[src/rtl/fifo_rd_uart_tx_pkg.sv]
// Shared constants for the FIFO-draining UART transmitter: FSM state
// encoding, parity-type codes and a small state-classification helper.
package fifo_rd_uart_tx_pkg;

  typedef logic [2:0] state_t;

  localparam logic [2:0] ST_IDLE   = 3'd0;
  localparam logic [2:0] ST_FETCH  = 3'd1;
  localparam logic [2:0] ST_START  = 3'd2;
  localparam logic [2:0] ST_DATA   = 3'd3;
  localparam logic [2:0] ST_PARITY = 3'd4;
  localparam logic [2:0] ST_STOP   = 3'd5;

  localparam logic PAR_EVEN = 1'b0;
  localparam logic PAR_ODD  = 1'b1;

  // True in the states that occupy whole bit times on the serial line.
  function automatic logic is_serial_state(input state_t st);
    return (st == ST_START) || (st == ST_DATA) || (st == ST_PARITY) || (st == ST_STOP);
  endfunction

endpackage

[src/rtl/fifo_rd_uart_tx_bit_timer.sv]
// Baud divider: counts 0..DIV-1 while ACTIVE and pulses BIT_DONE on the
// last clock of each bit time. A divisor of 0 behaves as 1.
module uart_tx_bit_timer #(
  parameter int DIV_WIDTH = 8
) (
  input  logic                 CLK,
  input  logic                 RST,
  input  logic [DIV_WIDTH-1:0] DIV,
  input  logic                 ACTIVE,
  output logic                 BIT_DONE
);

  logic [DIV_WIDTH-1:0] cnt_q;
  logic [DIV_WIDTH-1:0] cnt_d;
  logic [DIV_WIDTH-1:0] div_eff;

  assign div_eff  = (DIV == '0) ? DIV_WIDTH'(1) : DIV;
  assign BIT_DONE = ACTIVE && (cnt_q == (div_eff - DIV_WIDTH'(1)));

  // Next count: restart at each bit boundary and whenever the line is not serialising.
  always_comb begin
    cnt_d = cnt_q;
    if (!ACTIVE || BIT_DONE) begin
      cnt_d = '0;
    end else begin
      cnt_d = cnt_q + DIV_WIDTH'(1);
    end
  end

  // Divider counter register.
  always_ff @(posedge CLK) begin
    if (RST) begin
      cnt_q <= '0;
    end else begin
      cnt_q <= cnt_d;
    end
  end

endmodule

[src/rtl/fifo_rd_uart_tx.sv]
// Read-side FIFO consumer: pops one byte per frame and sends it as a UART
// frame (start, data LSB first, optional parity, one stop) on TX_OUT.
module fifo_rd_uart_tx
  import fifo_rd_uart_tx_pkg::*;
#(
  parameter int DATA_WIDTH = 8,
  parameter int DIV_WIDTH  = 8
) (
  input  logic                  CLK,
  input  logic                  RST,
  input  logic                  FIFO_EMPTY,
  input  logic [DATA_WIDTH-1:0] FIFO_RD_DATA,
  output logic                  FIFO_R_INC,
  input  logic                  PAR_EN,
  input  logic                  PAR_TYP,
  input  logic [DIV_WIDTH-1:0]  DIV,
  output logic                  TX_OUT,
  output logic                  BUSY
);

  localparam int CNT_W = (DATA_WIDTH > 1) ? $clog2(DATA_WIDTH) : 1;

  state_t                state_q,   state_d;
  logic [DATA_WIDTH-1:0] shift_q,   shift_d;
  logic [CNT_W-1:0]      bit_cnt_q, bit_cnt_d;
  logic                  par_en_q,  par_en_d;
  logic                  parity_q,  parity_d;
  logic [DIV_WIDTH-1:0]  div_q,     div_d;
  logic                  tx_q,      tx_d;
  logic                  bit_done;

  uart_tx_bit_timer #(
    .DIV_WIDTH (DIV_WIDTH)
  ) u_bit_timer (
    .CLK      (CLK),
    .RST      (RST),
    .DIV      (div_q),
    .ACTIVE   (is_serial_state(state_q)),
    .BIT_DONE (bit_done)
  );

  // Pop strobe and busy flag are pure state decodes, so FIFO_EMPTY never reaches them.
  assign FIFO_R_INC = (state_q == ST_FETCH);
  assign BUSY       = (state_q != ST_IDLE);
  assign TX_OUT     = tx_q;

  // Frame sequencing; the line level is derived from the next state so TX_OUT is registered.
  always_comb begin
    state_d   = state_q;
    shift_d   = shift_q;
    bit_cnt_d = bit_cnt_q;
    par_en_d  = par_en_q;
    parity_d  = parity_q;
    div_d     = div_q;
    case (state_q)
      ST_IDLE: begin
        if (!FIFO_EMPTY) state_d = ST_FETCH;
      end
      ST_FETCH: begin
        // Snapshot byte and line configuration; later config changes wait for the next frame.
        shift_d   = FIFO_RD_DATA;
        par_en_d  = PAR_EN;
        parity_d  = (^FIFO_RD_DATA) ^ (PAR_TYP == PAR_ODD);
        div_d     = (DIV == '0) ? DIV_WIDTH'(1) : DIV;
        bit_cnt_d = '0;
        state_d   = ST_START;
      end
      ST_START: begin
        if (bit_done) state_d = ST_DATA;
      end
      ST_DATA: begin
        if (bit_done) begin
          if (bit_cnt_q == CNT_W'(DATA_WIDTH - 1)) begin
            bit_cnt_d = '0;
            state_d   = par_en_q ? ST_PARITY : ST_STOP;
          end else begin
            bit_cnt_d = bit_cnt_q + CNT_W'(1);
            shift_d   = shift_q >> 1;
          end
        end
      end
      ST_PARITY: begin
        if (bit_done) state_d = ST_STOP;
      end
      ST_STOP: begin
        // Back-to-back frames go straight to FETCH, costing one idle clock only.
        if (bit_done) state_d = FIFO_EMPTY ? ST_IDLE : ST_FETCH;
      end
      default: state_d = ST_IDLE;
    endcase

    case (state_d)
      ST_START:  tx_d = 1'b0;
      ST_DATA:   tx_d = shift_d[0];
      ST_PARITY: tx_d = parity_d;
      default:   tx_d = 1'b1;
    endcase
  end

  // State and frame registers; reset truncates any frame in flight and idles the line.
  always_ff @(posedge CLK) begin
    if (RST) begin
      state_q   <= ST_IDLE;
      shift_q   <= '0;
      bit_cnt_q <= '0;
      par_en_q  <= 1'b0;
      parity_q  <= 1'b0;
      div_q     <= '0;
      tx_q      <= 1'b1;
    end else begin
      state_q   <= state_d;
      shift_q   <= shift_d;
      bit_cnt_q <= bit_cnt_d;
      par_en_q  <= par_en_d;
      parity_q  <= parity_d;
      div_q     <= div_d;
      tx_q      <= tx_d;
    end
  end

endmodule
[config.mk]
export PLATFORM = asap7
export DESIGN_NAME = fifo_rd_uart_tx
export DESIGN_NICKNAME = d
export VERILOG_FILES = /design/src/rtl/fifo_rd_uart_tx_pkg.sv /design/src/rtl/fifo_rd_uart_tx_bit_timer.sv /design/src/rtl/fifo_rd_uart_tx.sv
export SDC_FILE = /design/constraint.sdc
export NUM_CORES = 1
export LEC_CHECK = 0
export BUFFER_PORTS_ARGS = -buffer_cell BUFx3_ASAP7_75t_R
export CORE_ASPECT_RATIO = 1.1
export CORE_MARGIN = 1
export CORE_UTILIZATION = 54
export CORNER = TC
export CTS_CLUSTER_SIZE = 40
export DETAILED_ROUTE_END_ITERATION = 8
export GPL_ROUTABILITY_DRIVEN = 0
export PLACE_DENSITY = 0.78
export SYNTH_ARGS = -nofsm -noshare
export SYNTH_HDL_FRONTEND = slang
export SYNTH_SLANG_ARGS = --single-unit
[constraint.sdc]
# times in ps, capacitances in fF
create_clock -name CLK -period 340 [get_ports CLK]
set_input_delay 85 -clock CLK [delete_from_list [all_inputs] [get_ports CLK]]
set_output_delay 85 -clock CLK [all_outputs]
set_load 1 [all_outputs]
[asap7_excerpts/config.mk]
# From asap7/config.mk (excerpt)
# A value set with ?= is a default, which the design's own settings replace.
export DONT_USE_CELLS          = *x1p*_ASAP7* *xp*_ASAP7*
export DONT_USE_CELLS          += SDF* ICG*
export IO_PLACER_H             ?= M4
export IO_PLACER_V             ?= M5
export MIN_ROUTING_LAYER       ?= M2
export MIN_CLK_ROUTING_LAYER   ?= M4
export MAX_ROUTING_LAYER       ?= M7
[asap7_excerpts/tech.lef]
# From asap7/lef/asap7_tech_1x_201209.lef (excerpt)
LAYER M2
  TYPE ROUTING ;
  DIRECTION HORIZONTAL ;
  WIDTH 0.018 ;
  PITCH 0.045 0.036 ;
END M2
LAYER M3
  TYPE ROUTING ;
  DIRECTION VERTICAL ;
  PITCH 0.036 ;
  WIDTH 0.018 ;
END M3
LAYER M4
  TYPE ROUTING ;
  DIRECTION HORIZONTAL ;
  PITCH 0.048 ;
  WIDTH 0.024 ;
END M4
LAYER M5
  TYPE ROUTING ;
  DIRECTION VERTICAL ;
  PITCH 0.048 ;
  WIDTH 0.024 ;
END M5
LAYER M6
  TYPE ROUTING ;
  DIRECTION HORIZONTAL ;
  PITCH 0.064 ;
  WIDTH 0.032 ;
END M6
LAYER M7
  TYPE ROUTING ;
  DIRECTION VERTICAL ;
  PITCH 0.064 ;
  WIDTH 0.032 ;
  TYPE ROUTING ;
  DIRECTION VERTICAL ;
END M7
# From asap7/lef/asap7sc7p5t_28_R_1x_220121a.lef (excerpt)
SITE asap7sc7p5t
  CLASS CORE ;
  SIZE 0.054 BY 0.270 ;
END asap7sc7p5t
[asap7_excerpts/setRC.tcl]
# From asap7/setRC.tcl (excerpt)
# kohm/um and fF/um, for estimates until the routed wires are extracted.
set_layer_rc -layer M2 -resistance 4.62311E-02 -capacitance 1.84542E-01
set_layer_rc -layer M3 -resistance 3.63251E-02 -capacitance 1.53955E-01
set_layer_rc -layer M4 -resistance 2.03083E-02 -capacitance 1.89434E-01
set_layer_rc -layer M5 -resistance 1.93005E-02 -capacitance 1.71593E-01
set_layer_rc -layer M6 -resistance 1.18619E-02 -capacitance 1.76146E-01
set_layer_rc -layer M7 -resistance 1.25311E-02 -capacitance 1.47030E-01
set_wire_rc -signal -resistance 3.23151E-02 -capacitance 1.73323E-01
set_wire_rc -clock -resistance 5.13971E-02 -capacitance 1.44549E-01
[asap7_excerpts/cells.lib]
/* An excerpt, not the whole library; the values are those that the flow read. Cells: for some kinds
   of gate, the type with the most instances after synthesis. Some cells of the worst setup path
   after synthesis are included. Delay tables are given for some arcs of that path, cut to the rows
   and columns near its slews and loads. The other tables are samples, cut to their first index
   points. All files have the units and conditions of the first. Other cells, attributes and tables
   are omitted. */
/* asap7/lib/NLDM/asap7sc7p5t_INVBUF_RVT_TT_nldm_220122.lib.gz */
library (asap7sc7p5t_INVBUF_RVT_TT_nldm_211120) {
  delay_model : table_lookup;
  capacitive_load_unit (1,ff);
  leakage_power_unit : "1pW";
  time_unit : "1ps";
  voltage_unit : "1V";
  nom_temperature : 25;
  nom_voltage : 0.7;
  operating_conditions (PVT_0P7V_25C) {
    process : 1;
    temperature : 25;
    voltage : 0.7;
  }
  lu_table_template (delay_template_7x7_x1) {
    variable_1 : input_net_transition;
    variable_2 : total_output_net_capacitance;
  }
  cell (INVx2_ASAP7_75t_R) {
    area : 0.05832;
    pin (Y) {
      direction : output;
      function : "!A";
      timing () {
        related_pin : "A";
        timing_sense : negative_unate;
        timing_type : combinational;
        cell_fall (delay_template_7x7_x1) {
          index_1 ("20, 40");
          index_2 ("1.44, 2.88");
          values ( \
            "9.59509, 12.9774", \
            "12.5998, 17.2747" \
          );
        }
      }
    }
    pin (A) {
      direction : input;
      capacitance : 1.19281;
    }
  }
}
/* asap7/lib/NLDM/asap7sc7p5t_OA_RVT_TT_nldm_211120.lib.gz */
library (asap7sc7p5t_OA_RVT_TT_nldm_211120) {
  lu_table_template (delay_template_7x7_x1) {
    variable_1 : input_net_transition;
    variable_2 : total_output_net_capacitance;
  }
  cell (OA211x2_ASAP7_75t_R) {
    area : 0.11664;
    pin (Y) {
      direction : output;
      function : "(A1 * B * C) + (A2 * B * C)";
      timing () {
        related_pin : "A2";
        timing_sense : positive_unate;
        timing_type : combinational;
        cell_rise (delay_template_7x7_x1) {
          index_1 ("5, 10, 20, 40");
          index_2 ("1.44, 2.88");
          values ( \
            "25.6202, 29.7488", \
            "26.9436, 31.0814", \
            "29.9906, 34.1595", \
            "35.6082, 39.7212" \
          );
        }
      }
    }
    pin (A1) {
      direction : input;
      capacitance : 0.488092;
    }
    pin (A2) {
      direction : input;
      capacitance : 0.516908;
    }
    pin (B) {
      direction : input;
      capacitance : 0.393812;
    }
    pin (C) {
      direction : input;
      capacitance : 0.404454;
    }
  }
}
/* asap7/lib/NLDM/asap7sc7p5t_SEQ_RVT_TT_nldm_220123.lib */
library (asap7sc7p5t_SEQ_RVT_TT_nldm_220123) {
  lu_table_template (delay_template_7x7) {
    variable_1 : input_net_transition;
    variable_2 : total_output_net_capacitance;
  }
  power_lut_template (passive_power_template_7x1) {
    variable_1 : input_transition_time;
  }
  cell (DFFHQNx1_ASAP7_75t_R) {
    area : 0.2916;
    leakage_power () {
      value : 229.737;
    }
    pin (QN) {
      direction : output;
      function : "IQN";
      timing () {
        related_pin : "CLK";
        timing_sense : non_unate;
        timing_type : rising_edge;
        cell_fall (delay_template_7x7) {
          index_1 ("5, 10");
          index_2 ("1.44, 2.88, 5.76");
          values ( \
            "50.6291, 58.9449, 71.3712", \
            "52.3665, 60.6831, 73.1098" \
          );
        }
      }
    }
    pin (CLK) {
      direction : input;
      capacitance : 0.474736;
      internal_power () {
        when : "(!D * !QN)";
        fall_power (passive_power_template_7x1) {
          index_1 ("5, 10, 20");
          values ( \
            "0.573837, 0.570405, 0.564506" \
          );
        }
      }
    }
    pin (D) {
      direction : input;
      capacitance : 0.558822;
    }
    ff (IQN,IQNN) {
      clocked_on : "CLK";
      next_state : "!D";
    }
  }
}
/* asap7/lib/NLDM/asap7sc7p5t_SIMPLE_RVT_TT_nldm_211120.lib.gz */
library (asap7sc7p5t_SIMPLE_RVT_TT_nldm_211120) {
  lu_table_template (delay_template_7x7_x1) {
    variable_1 : input_net_transition;
    variable_2 : total_output_net_capacitance;
  }
  power_lut_template (power_template_7x7_x1) {
    variable_1 : input_transition_time;
    variable_2 : total_output_net_capacitance;
  }
  cell (AND5x2_ASAP7_75t_R) {
    area : 0.2916;
    pin (Y) {
      direction : output;
      function : "(A * B * C * D * E)";
      timing () {
        related_pin : "E";
        timing_sense : positive_unate;
        timing_type : combinational;
        cell_fall (delay_template_7x7_x1) {
          index_1 ("20, 40, 80, 160");
          index_2 ("5.76, 11.52");
          values ( \
            "41.3884, 51.5663", \
            "49.0581, 59.3141", \
            "61.8965, 72.0438", \
            "80.7345, 91.1464" \
          );
        }
      }
    }
    pin (A) {
      direction : input;
      capacitance : 0.997415;
    }
    pin (B) {
      direction : input;
      capacitance : 0.948971;
    }
    pin (C) {
      direction : input;
      capacitance : 0.977818;
    }
    pin (D) {
      direction : input;
      capacitance : 0.947618;
    }
    pin (E) {
      direction : input;
      capacitance : 0.934934;
    }
  }
  cell (NAND2x1_ASAP7_75t_R) {
    area : 0.08748;
    leakage_power () {
      value : 91.2355;
    }
    pin (Y) {
      direction : output;
      function : "(!A) + (!B)";
    }
    pin (A) {
      direction : input;
      capacitance : 0.990183;
    }
    pin (B) {
      direction : input;
      capacitance : 0.990331;
    }
  }
  cell (OR5x2_ASAP7_75t_R) {
    area : 0.13122;
    pin (Y) {
      direction : output;
      function : "(A) + (B) + (C) + (D) + (E)";
      timing () {
        related_pin : "B";
        timing_sense : positive_unate;
        timing_type : combinational;
        cell_fall (delay_template_7x7_x1) {
          index_1 ("10, 20");
          index_2 ("2.88, 5.76");
          values ( \
            "56.835, 64.9469", \
            "58.9622, 67.0992" \
          );
        }
      }
    }
    pin (A) {
      direction : input;
      capacitance : 0.517105;
    }
    pin (B) {
      direction : input;
      capacitance : 0.469478;
    }
    pin (C) {
      direction : input;
      capacitance : 0.467634;
    }
    pin (D) {
      direction : input;
      capacitance : 0.469152;
    }
    pin (E) {
      direction : input;
      capacitance : 0.506193;
    }
  }
  cell (XNOR2x2_ASAP7_75t_R) {
    area : 0.16038;
    leakage_power () {
      value : 236.537;
    }
    pin (Y) {
      direction : output;
      function : "(A * B) + (!A * !B)";
      internal_power () {
        related_pin : "B";
        when : "!A";
        rise_power (power_template_7x7_x1) {
          index_1 ("5, 10, 20");
          index_2 ("1.44, 2.88");
          values ( \
            "0.489691, 0.497529", \
            "0.485732, 0.493245", \
            "0.479902, 0.487415" \
          );
        }
      }
    }
    pin (A) {
      direction : input;
      capacitance : 0.972655;
    }
    pin (B) {
      direction : input;
      capacitance : 0.940348;
    }
  }
}
=== Word-level counts from Yosys, hierarchy flattened ===
Index checks and enable logic that the tools add are counted.

* Flip-flop bits (word level): 33
* Output and inout bits: 3

* Add/subtract/negate cells: 3
* Eq/ne operators: 12
* Multiplexer cells: 19
* Bitwise operators: 1
* Reductions and logical operators: 15

{| class="wikitable"
|+ Operator list
! kind !! number
|-
| 2-to-1 mux 8 bit || 4
|-
| 2-to-1 mux 3 bit || 8
|-
| case mux 3 bit (6 select lines) || 1
|-
| zero test 8 bit || 2
|-
| case mux 8 bit (2 select lines) || 1
|-
| equality test 3 x 2 -> 1 bit, second input constant || 4
|-
| equality test 3 bit, second input constant || 4
|-
| adder 8 x 1 -> 8 bit, second input constant || 1
|-
| equality test 8 bit || 1
|-
| XOR reduction 8 bit || 1
|-
| subtractor 8 x 1 -> 8 bit, second input constant || 1
|-
| case mux 3 bit (2 select lines) || 1
|-
| logical OR 1 bit || 4
|-
| adder 3 x 1 -> 3 bit, second input constant || 1
|-
| equality test 3 x 1 -> 1 bit, second input constant || 1
|-
| zero test 3 bit || 1
|-
| 2-to-1 mux 1 bit || 3
|-
| case mux 1 bit (3 select lines) || 1
|-
| AND reduction 3 bit || 1
|-
| nonzero test 3 bit || 1
|-
| != test 2 x 1 -> 1 bit, second input constant || 1
|-
| != test 2 bit, second input constant || 1
|-
| AND reduction 2 bit || 1
|-
| nonzero test 2 bit || 1
|-
| 4 further kinds || 4
|}

=== Depth between registers and ports, before layout ===
* Depth in word-level cells: 9
* Mapped depth: 11
* Mapped depth without buffers: 9

=== Hierarchy ===
A second synthesis with hierarchy kept.

* Cells, all modules: 228
* Area, all modules: 29.058 µm²

{| class="wikitable"
|+ By module, submodules not included
! module !! instances !! cells an instance !! area each (µm²) !! sequential area each (µm²)
|-
| fifo_rd_uart_tx || 1 || 155 || 19.391 || 7.290
|-
| uart_tx_bit_timer || 1 || 73 || 9.667 || 2.333
|}

=== Least setup slack after synthesis ===
Ideal clock, no wire load.

* Kind: register to register
* Start point: register div_q[6]
* End point: register tx_q, in the netlist TX_OUT
* Setup time: 20.1 ps
* Data arrival time: 369.4 ps
* Required time: 319.9 ps
* Path slack: -49.5 ps
* Cell stages (with the launch flop): 11
* Clock period less this slack: 389.5 ps
* Path through: DFFHQNx1 AND5x2 OR4x1 OR2x2 AO221x1 BUFx6f OR5x2 NAND2x1 INVx2 NAND3x1 OA211x2

* Cells in the longest elaborated chain, start to end: 9
* Elaborated cells between the ends (all ways): 16
* Those cells by class: add/sub (1); eq/ne (4); mux (9); reduce/logical (2)

{| class="wikitable"
|+ Ends and longest elaborated chain
! element !! line !! text
|-
| start: declaration || fifo_rd_uart_tx.sv:28 || <nowiki>logic [DIV_WIDTH-1:0] div_q, div_d;</nowiki>
|-
| start signal: assignment || fifo_rd_uart_tx.sv:116 || <nowiki>div_q <= div_d;</nowiki>
|-
| zero test 8 bit || fifo_rd_uart_tx_bit_timer.sv:17 || <nowiki>assign div_eff = (DIV == '0) ? DIV_WIDTH'(1) : DIV;</nowiki>
|-
| 2-to-1 mux 8 bit * || fifo_rd_uart_tx_bit_timer.sv:17 ||
|-
| subtractor 8 x 1 -> 8 bit * || fifo_rd_uart_tx_bit_timer.sv:18 || <nowiki>assign BIT_DONE = ACTIVE && (cnt_q == (div_eff - DIV_WIDTH'(1)));</nowiki>
|-
| equality test 8 bit * || fifo_rd_uart_tx_bit_timer.sv:18 ||
|-
| logical AND 1 bit * || fifo_rd_uart_tx_bit_timer.sv:18 ||
|-
| 2-to-1 mux 3 bit (on tied branches) || -- ||
|-
| case mux 3 bit (6 select lines) || fifo_rd_uart_tx.sv:55 || <nowiki>case (state_q)</nowiki>
|-
| equality test 3 bit / equality test 3 x 2 -> 1 bit (equally long branches) || fifo_rd_uart_tx.sv:92 || <nowiki>case (state_d)</nowiki>
|-
| case mux 1 bit (3 select lines) * || fifo_rd_uart_tx.sv:92 ||
|-
| end signal: assignment || fifo_rd_uart_tx.sv:117 || <nowiki>tx_q <= tx_d;</nowiki>
|-
| end: declaration || fifo_rd_uart_tx.sv:29 || <nowiki>logic tx_q, tx_d;</nowiki>
|}

Mark *: on every way between the ends. The rest lies on a longest branch, timed or not. The select of a mux whose other input is x is not followed.
A chain may end at the register's enable or synchronous reset.

=== Worst setup path in the final report ===
* Start point: register div_q[3]
* End point: register tx_q, in the netlist TX_OUT

The elaborated chain is that of the path after synthesis.

=== The excerpt's cells in the synthesized netlist ===
{| class="wikitable"
|+ Cells by type
! library cell !! number !! total area (µm²)
|-
| DFFHQNx1 || 33 || 9.623
|-
| NAND2x1 || 31 || 2.712
|-
| XNOR2x2 || 17 || 2.726
|-
| OA211x2 || 12 || 1.400
|-
| OR5x2 || 2 || 0.262
|-
| AND5x2 || 1 || 0.292
|-
| INVx2 || 1 || 0.058
|-
| types not in the excerpt (31) || 167 || 17.686
|-
| total || 264 || 34.759
|}

=== Worst setup path after synthesis, arc by arc ===
Ideal clock, no wire load.

* Kind: register to register
* Clock arrival at the launching flip-flop: 0.0 ps

{| class="wikitable"
|+ Arcs
! library cell !! timing arc !! edge in and out !! slew at the input (ps) !! fanout !! load (fF) !! arc delay (ps) !! output arrival (ps)
|-
| DFFHQNx1 || CLK -> QN || rise -> fall || 0.0 || 5 || 4.37 || 63.6 || 63.6
|-
| AND5x2 || E -> Y || fall -> fall || 44.4 || 8 || 6.14 || 51.1 || 114.8
|-
| OR4x1 || D -> Y || fall -> fall || 26.4 || 3 || 2.35 || 48.9 || 163.6
|-
| OR2x2 || B -> Y || fall -> fall || 25.2 || 1 || 0.48 || 26.6 || 190.2
|-
| AO221x1 || B2 -> Y || fall -> fall || 8.3 || 1 || 1.20 || 30.7 || 220.9
|-
| BUFx6f || A -> Y || fall -> fall || 15.5 || 8 || 6.18 || 22.2 || 243.1
|-
| OR5x2 || B -> Y || fall -> fall || 11.8 || 3 || 3.01 || 57.6 || 300.6
|-
| NAND2x1 || B -> Y || fall -> rise || 26.1 || 2 || 1.76 || 19.9 || 320.6
|-
| INVx2 || A -> Y || rise -> fall || 22.9 || 2 || 1.85 || 11.1 || 331.6
|-
| NAND3x1 || A -> Y || fall -> rise || 11.6 || 1 || 0.52 || 11.0 || 342.6
|-
| OA211x2 || A2 -> Y || rise -> rise || 18.0 || 1 || 0.56 || 26.8 || 369.4
|}

* Data arrival time: 369.4 ps
* Required time: 319.9 ps
* Path slack: -49.5 ps

==> metrics.md <==
| Metric | Value |
|---|---|
| Worst-Margin Slew | about 81 ps |
| Period utilization | 112% |
| Unrepaired setup endpoints after global routing | yes |
| Clk slew on worst S/H paths | approximately 35 ps |
| CTS sink count | 33 |
| Synth Warn # | 1 |
| Path type of the worst min-delay path | primary input to register |
| Largest net degree at the start of global routing | 21 |
| CP cell instances | BUFx3 > AND5x1 > OA211x2 > OR3x1 > AO221x2 > OR5x2 > AO211x2 > AO21x1 > OA211x2 |
| Synth Register Bits | 33 |
| DR WL M3 | ~320 um |
| Setup slack, reg-to-reg | -41 ps |
| Via count | between 2000 and 3000 |
| First-pass GRT wire length | a little over 1 mm |
| Worst Path Max Fanout | 7 |
| Slowest-stage cell, CP | DFFHQNx1 |
| Max VDD drop | 2750 uV |
| Pwr Total | between 400 and 500 uW |
| Power density over the cells | between 9000 and 10000 nW/um^2 |
| Initial Util | 56.4% |
| Clock skew | 5.12 ps |
| Status | complete, but fails checks |
| Cts-stage hold buffer count | 0 |
| Worst path required time | slightly below 400 ps |
| Synthesized area | roughly 35 um^2 |
| CP Class | register to register |
| Congestion Overflow GR | 0 |
| H-tree lvl count | 2 |
| Most frequent cells in the layout | 73 x BUFx3, 32 x DFFHQNx1, 28 x NAND2x1 |
| Number of max-cap violations | 0 |
| Core ar. | 61.7 um^2 |
| Delay-heaviest family, CP | compound AO/OA/AOI/OAI gates |
| Synth top area share | 27.7% |
| Cell mode on critical path | OA211x2 |
| Top FF cell, synth | DFFHQNx1 |
| Drt drc | 0 |
| PnR worst setup slack | -40.8 ps |
| IO Port Bufs | 23 |
| Most common cell after layout, fill and taps aside | BUFx3 |
| Post-synth top area cell | DFFHQNx1 |
| Final Slew Violations | 0 |
| Overall routed net length | between 600 and 700 um |
| Post-Syn Area per Cell | about 0.13 um^2 |
| Wirelength per Cell | around 1.6 um |
| Finished Layout Cells | 390 |
| Buf/Inv on CP | 1 |
| Placed Cells | between 300 and 400 |
| Die height | 10.4 um |
| Failing checks | setup timing |
| Drt pass-1 iters | 2 |
| Sequential share of the synthesized area | approximately 28% |
| Root Buffer | BUFx2 |
| Worst EP arrival | ~430 ps |
| CP Launch Type | register |
| GRT Util Overall | just under 8% |
| N_diodes | 0 |
| Nets | 350 |
| FFs w/ async S/R, synth | 0% |
| Syn nets | ~290 |
| Synth-to-layout area growth | 23.3% |
| Wl on M2 | 237 um |
| Yosys cell types | 38 |
| Fin. Hold Viols | 0 |
| Drt first-iter violations | 26 |
| M4 WL | between 40 and 50 um |
| Die W | 9.65 um |
| Max clock buf depth | 2 |
| Num ports | 24 |
| CP max stage delay | ~65 ps |
| Die ar. | 100 um^2 |
| Mapped Cells | approximately 260 |
| Vias in the first global route | approximately 2500 |
| Post-DRT Antenna Nets | 0 |
| Nature of the critical path endpoint | register |
| Final min period | ~380 ps |
| CTS tree | done |
| Leakage power | roughly 42 nW |
| Max-slew headroom | about three quarters |
| Share of layout cells above drive strength 1 | approximately 54% |
| Ranking of synthesized cells by area | DFFHQNx1 28%, XNOR2x2 7.8%, NAND2x1 7.8%, XOR2x2 5.1%, AND3x1 4.3% |
| Max frequency | between 2000 and 3000 MHz |
| Final HPWL DP | 467 um |
| CTS Buf Count | 5 |
| Rows | 30 |
| Final setup violation count | 14 |
| Clk Latency, worst-skew pair | 54 ps |
| Vias/cell | approximately 6.5 |
-- registers in the layout, summed over array words and instances, names as in the netlist --
| register | flops |
|---|---|
| parity_q | 1 |
| shift_q | 8 |
| u_bit_timer.cnt_q | 8 |
| state_q | 3 |
| par_en_q | 1 |
| bit_cnt_q | 3 |
| div_q | 8 |
| TX_OUT | 1 |
-- logic make-up (layout without fill, tap and decap cells) --
group | after synthesis | count (layout) | synth area share, %
flip-flops | 33 | 33 | 27.7
AO/OA/AOI/OAI | 57 | 57 | 20.1
XOR/XNOR | 28 | 28 | 12.9
AND/OR/NAND/NOR | 111 | 111 | 31.2
buffers and inverters | 35 | 101 | 8.10
-- synthesized netlist by cell type (9+ instances only) --
cell type  instances
XNOR2x2           17
OR2x2             13
XOR2x2            11
OA211x2           12
OR3x1             17
AO21x1             9
BUFx2             10
DFFHQNx1          33
AND3x1            17
AOI21x1            9
INVx1             15
NAND2x1           31
OA21x2            11
-- power breakdown --
part,internal [mW],switching (mW),total [mW]
Sequential,0.126,0.00792,0.134
Combinational,0.0991,0.0771,0.176
Clock,0.0505,0.0434,0.0939
Total,0.275,0.128,0.404
-- routing by layer --
layer,part of all wire (%),GRT usage [%]
M6,0,0
M5,3.4,2.63
M3,51,16.5
M2,38,17.1
M7,0,0
M4,7.2,2.43
-- repair_timing --
action / CTS / global route
pin swaps: 11 / 11
gates resized for setup: 16 / 1
setup buffers: 10 / 7
setup endpoints to repair: 19 / 20
-- metrics by stage --
step | util [%] | hold WS [ps] | setup TNS, ps | cell area, um^2 | setup slack (ps)
floorplan | - | 62.8 | -374 | 34.8 | -42.9
global placement | 64.7 | 64.8 | -423 | 39.9 | -36.9
detailed placement | 64.7 | 66.9 | -459 | 39.9 | -38.7
CTS | 68.5 | 51.7 | -360 | 42.3 | -39.7
global route | 69.5 | 49.5 | -503 | 42.9 | -50.2
finish | 69.5 | 49.5 | -357 | 42.9 | -40.8
-- final timing paths --
| kind | start | endpoint | cells after the start |
|---|---|---|---|
| max | div_q[3] | TX_OUT | 9 |
| min | RST | shift_q[0] | 2 |
| max reg2reg | div_q[3] | TX_OUT | 9 |
| min reg2reg | bit_cnt_q[2] | bit_cnt_q[2] | 1 |
-- layout make-up --
type | count | area (um^2)
Sequential cell | 33 | 9.64
Inverter | 16 | 0.758
Clock buffer | 7 | 0.919
Timing Repair Buffer | 77 | 6.97
Tap cell | 60 | 1.75
Fill cell | 335 | 18.8
Clock inverter | 1 | 0.0729
Multi-Input combinational cell | 196 | 22.7
(Power assumes the default switching activity.)
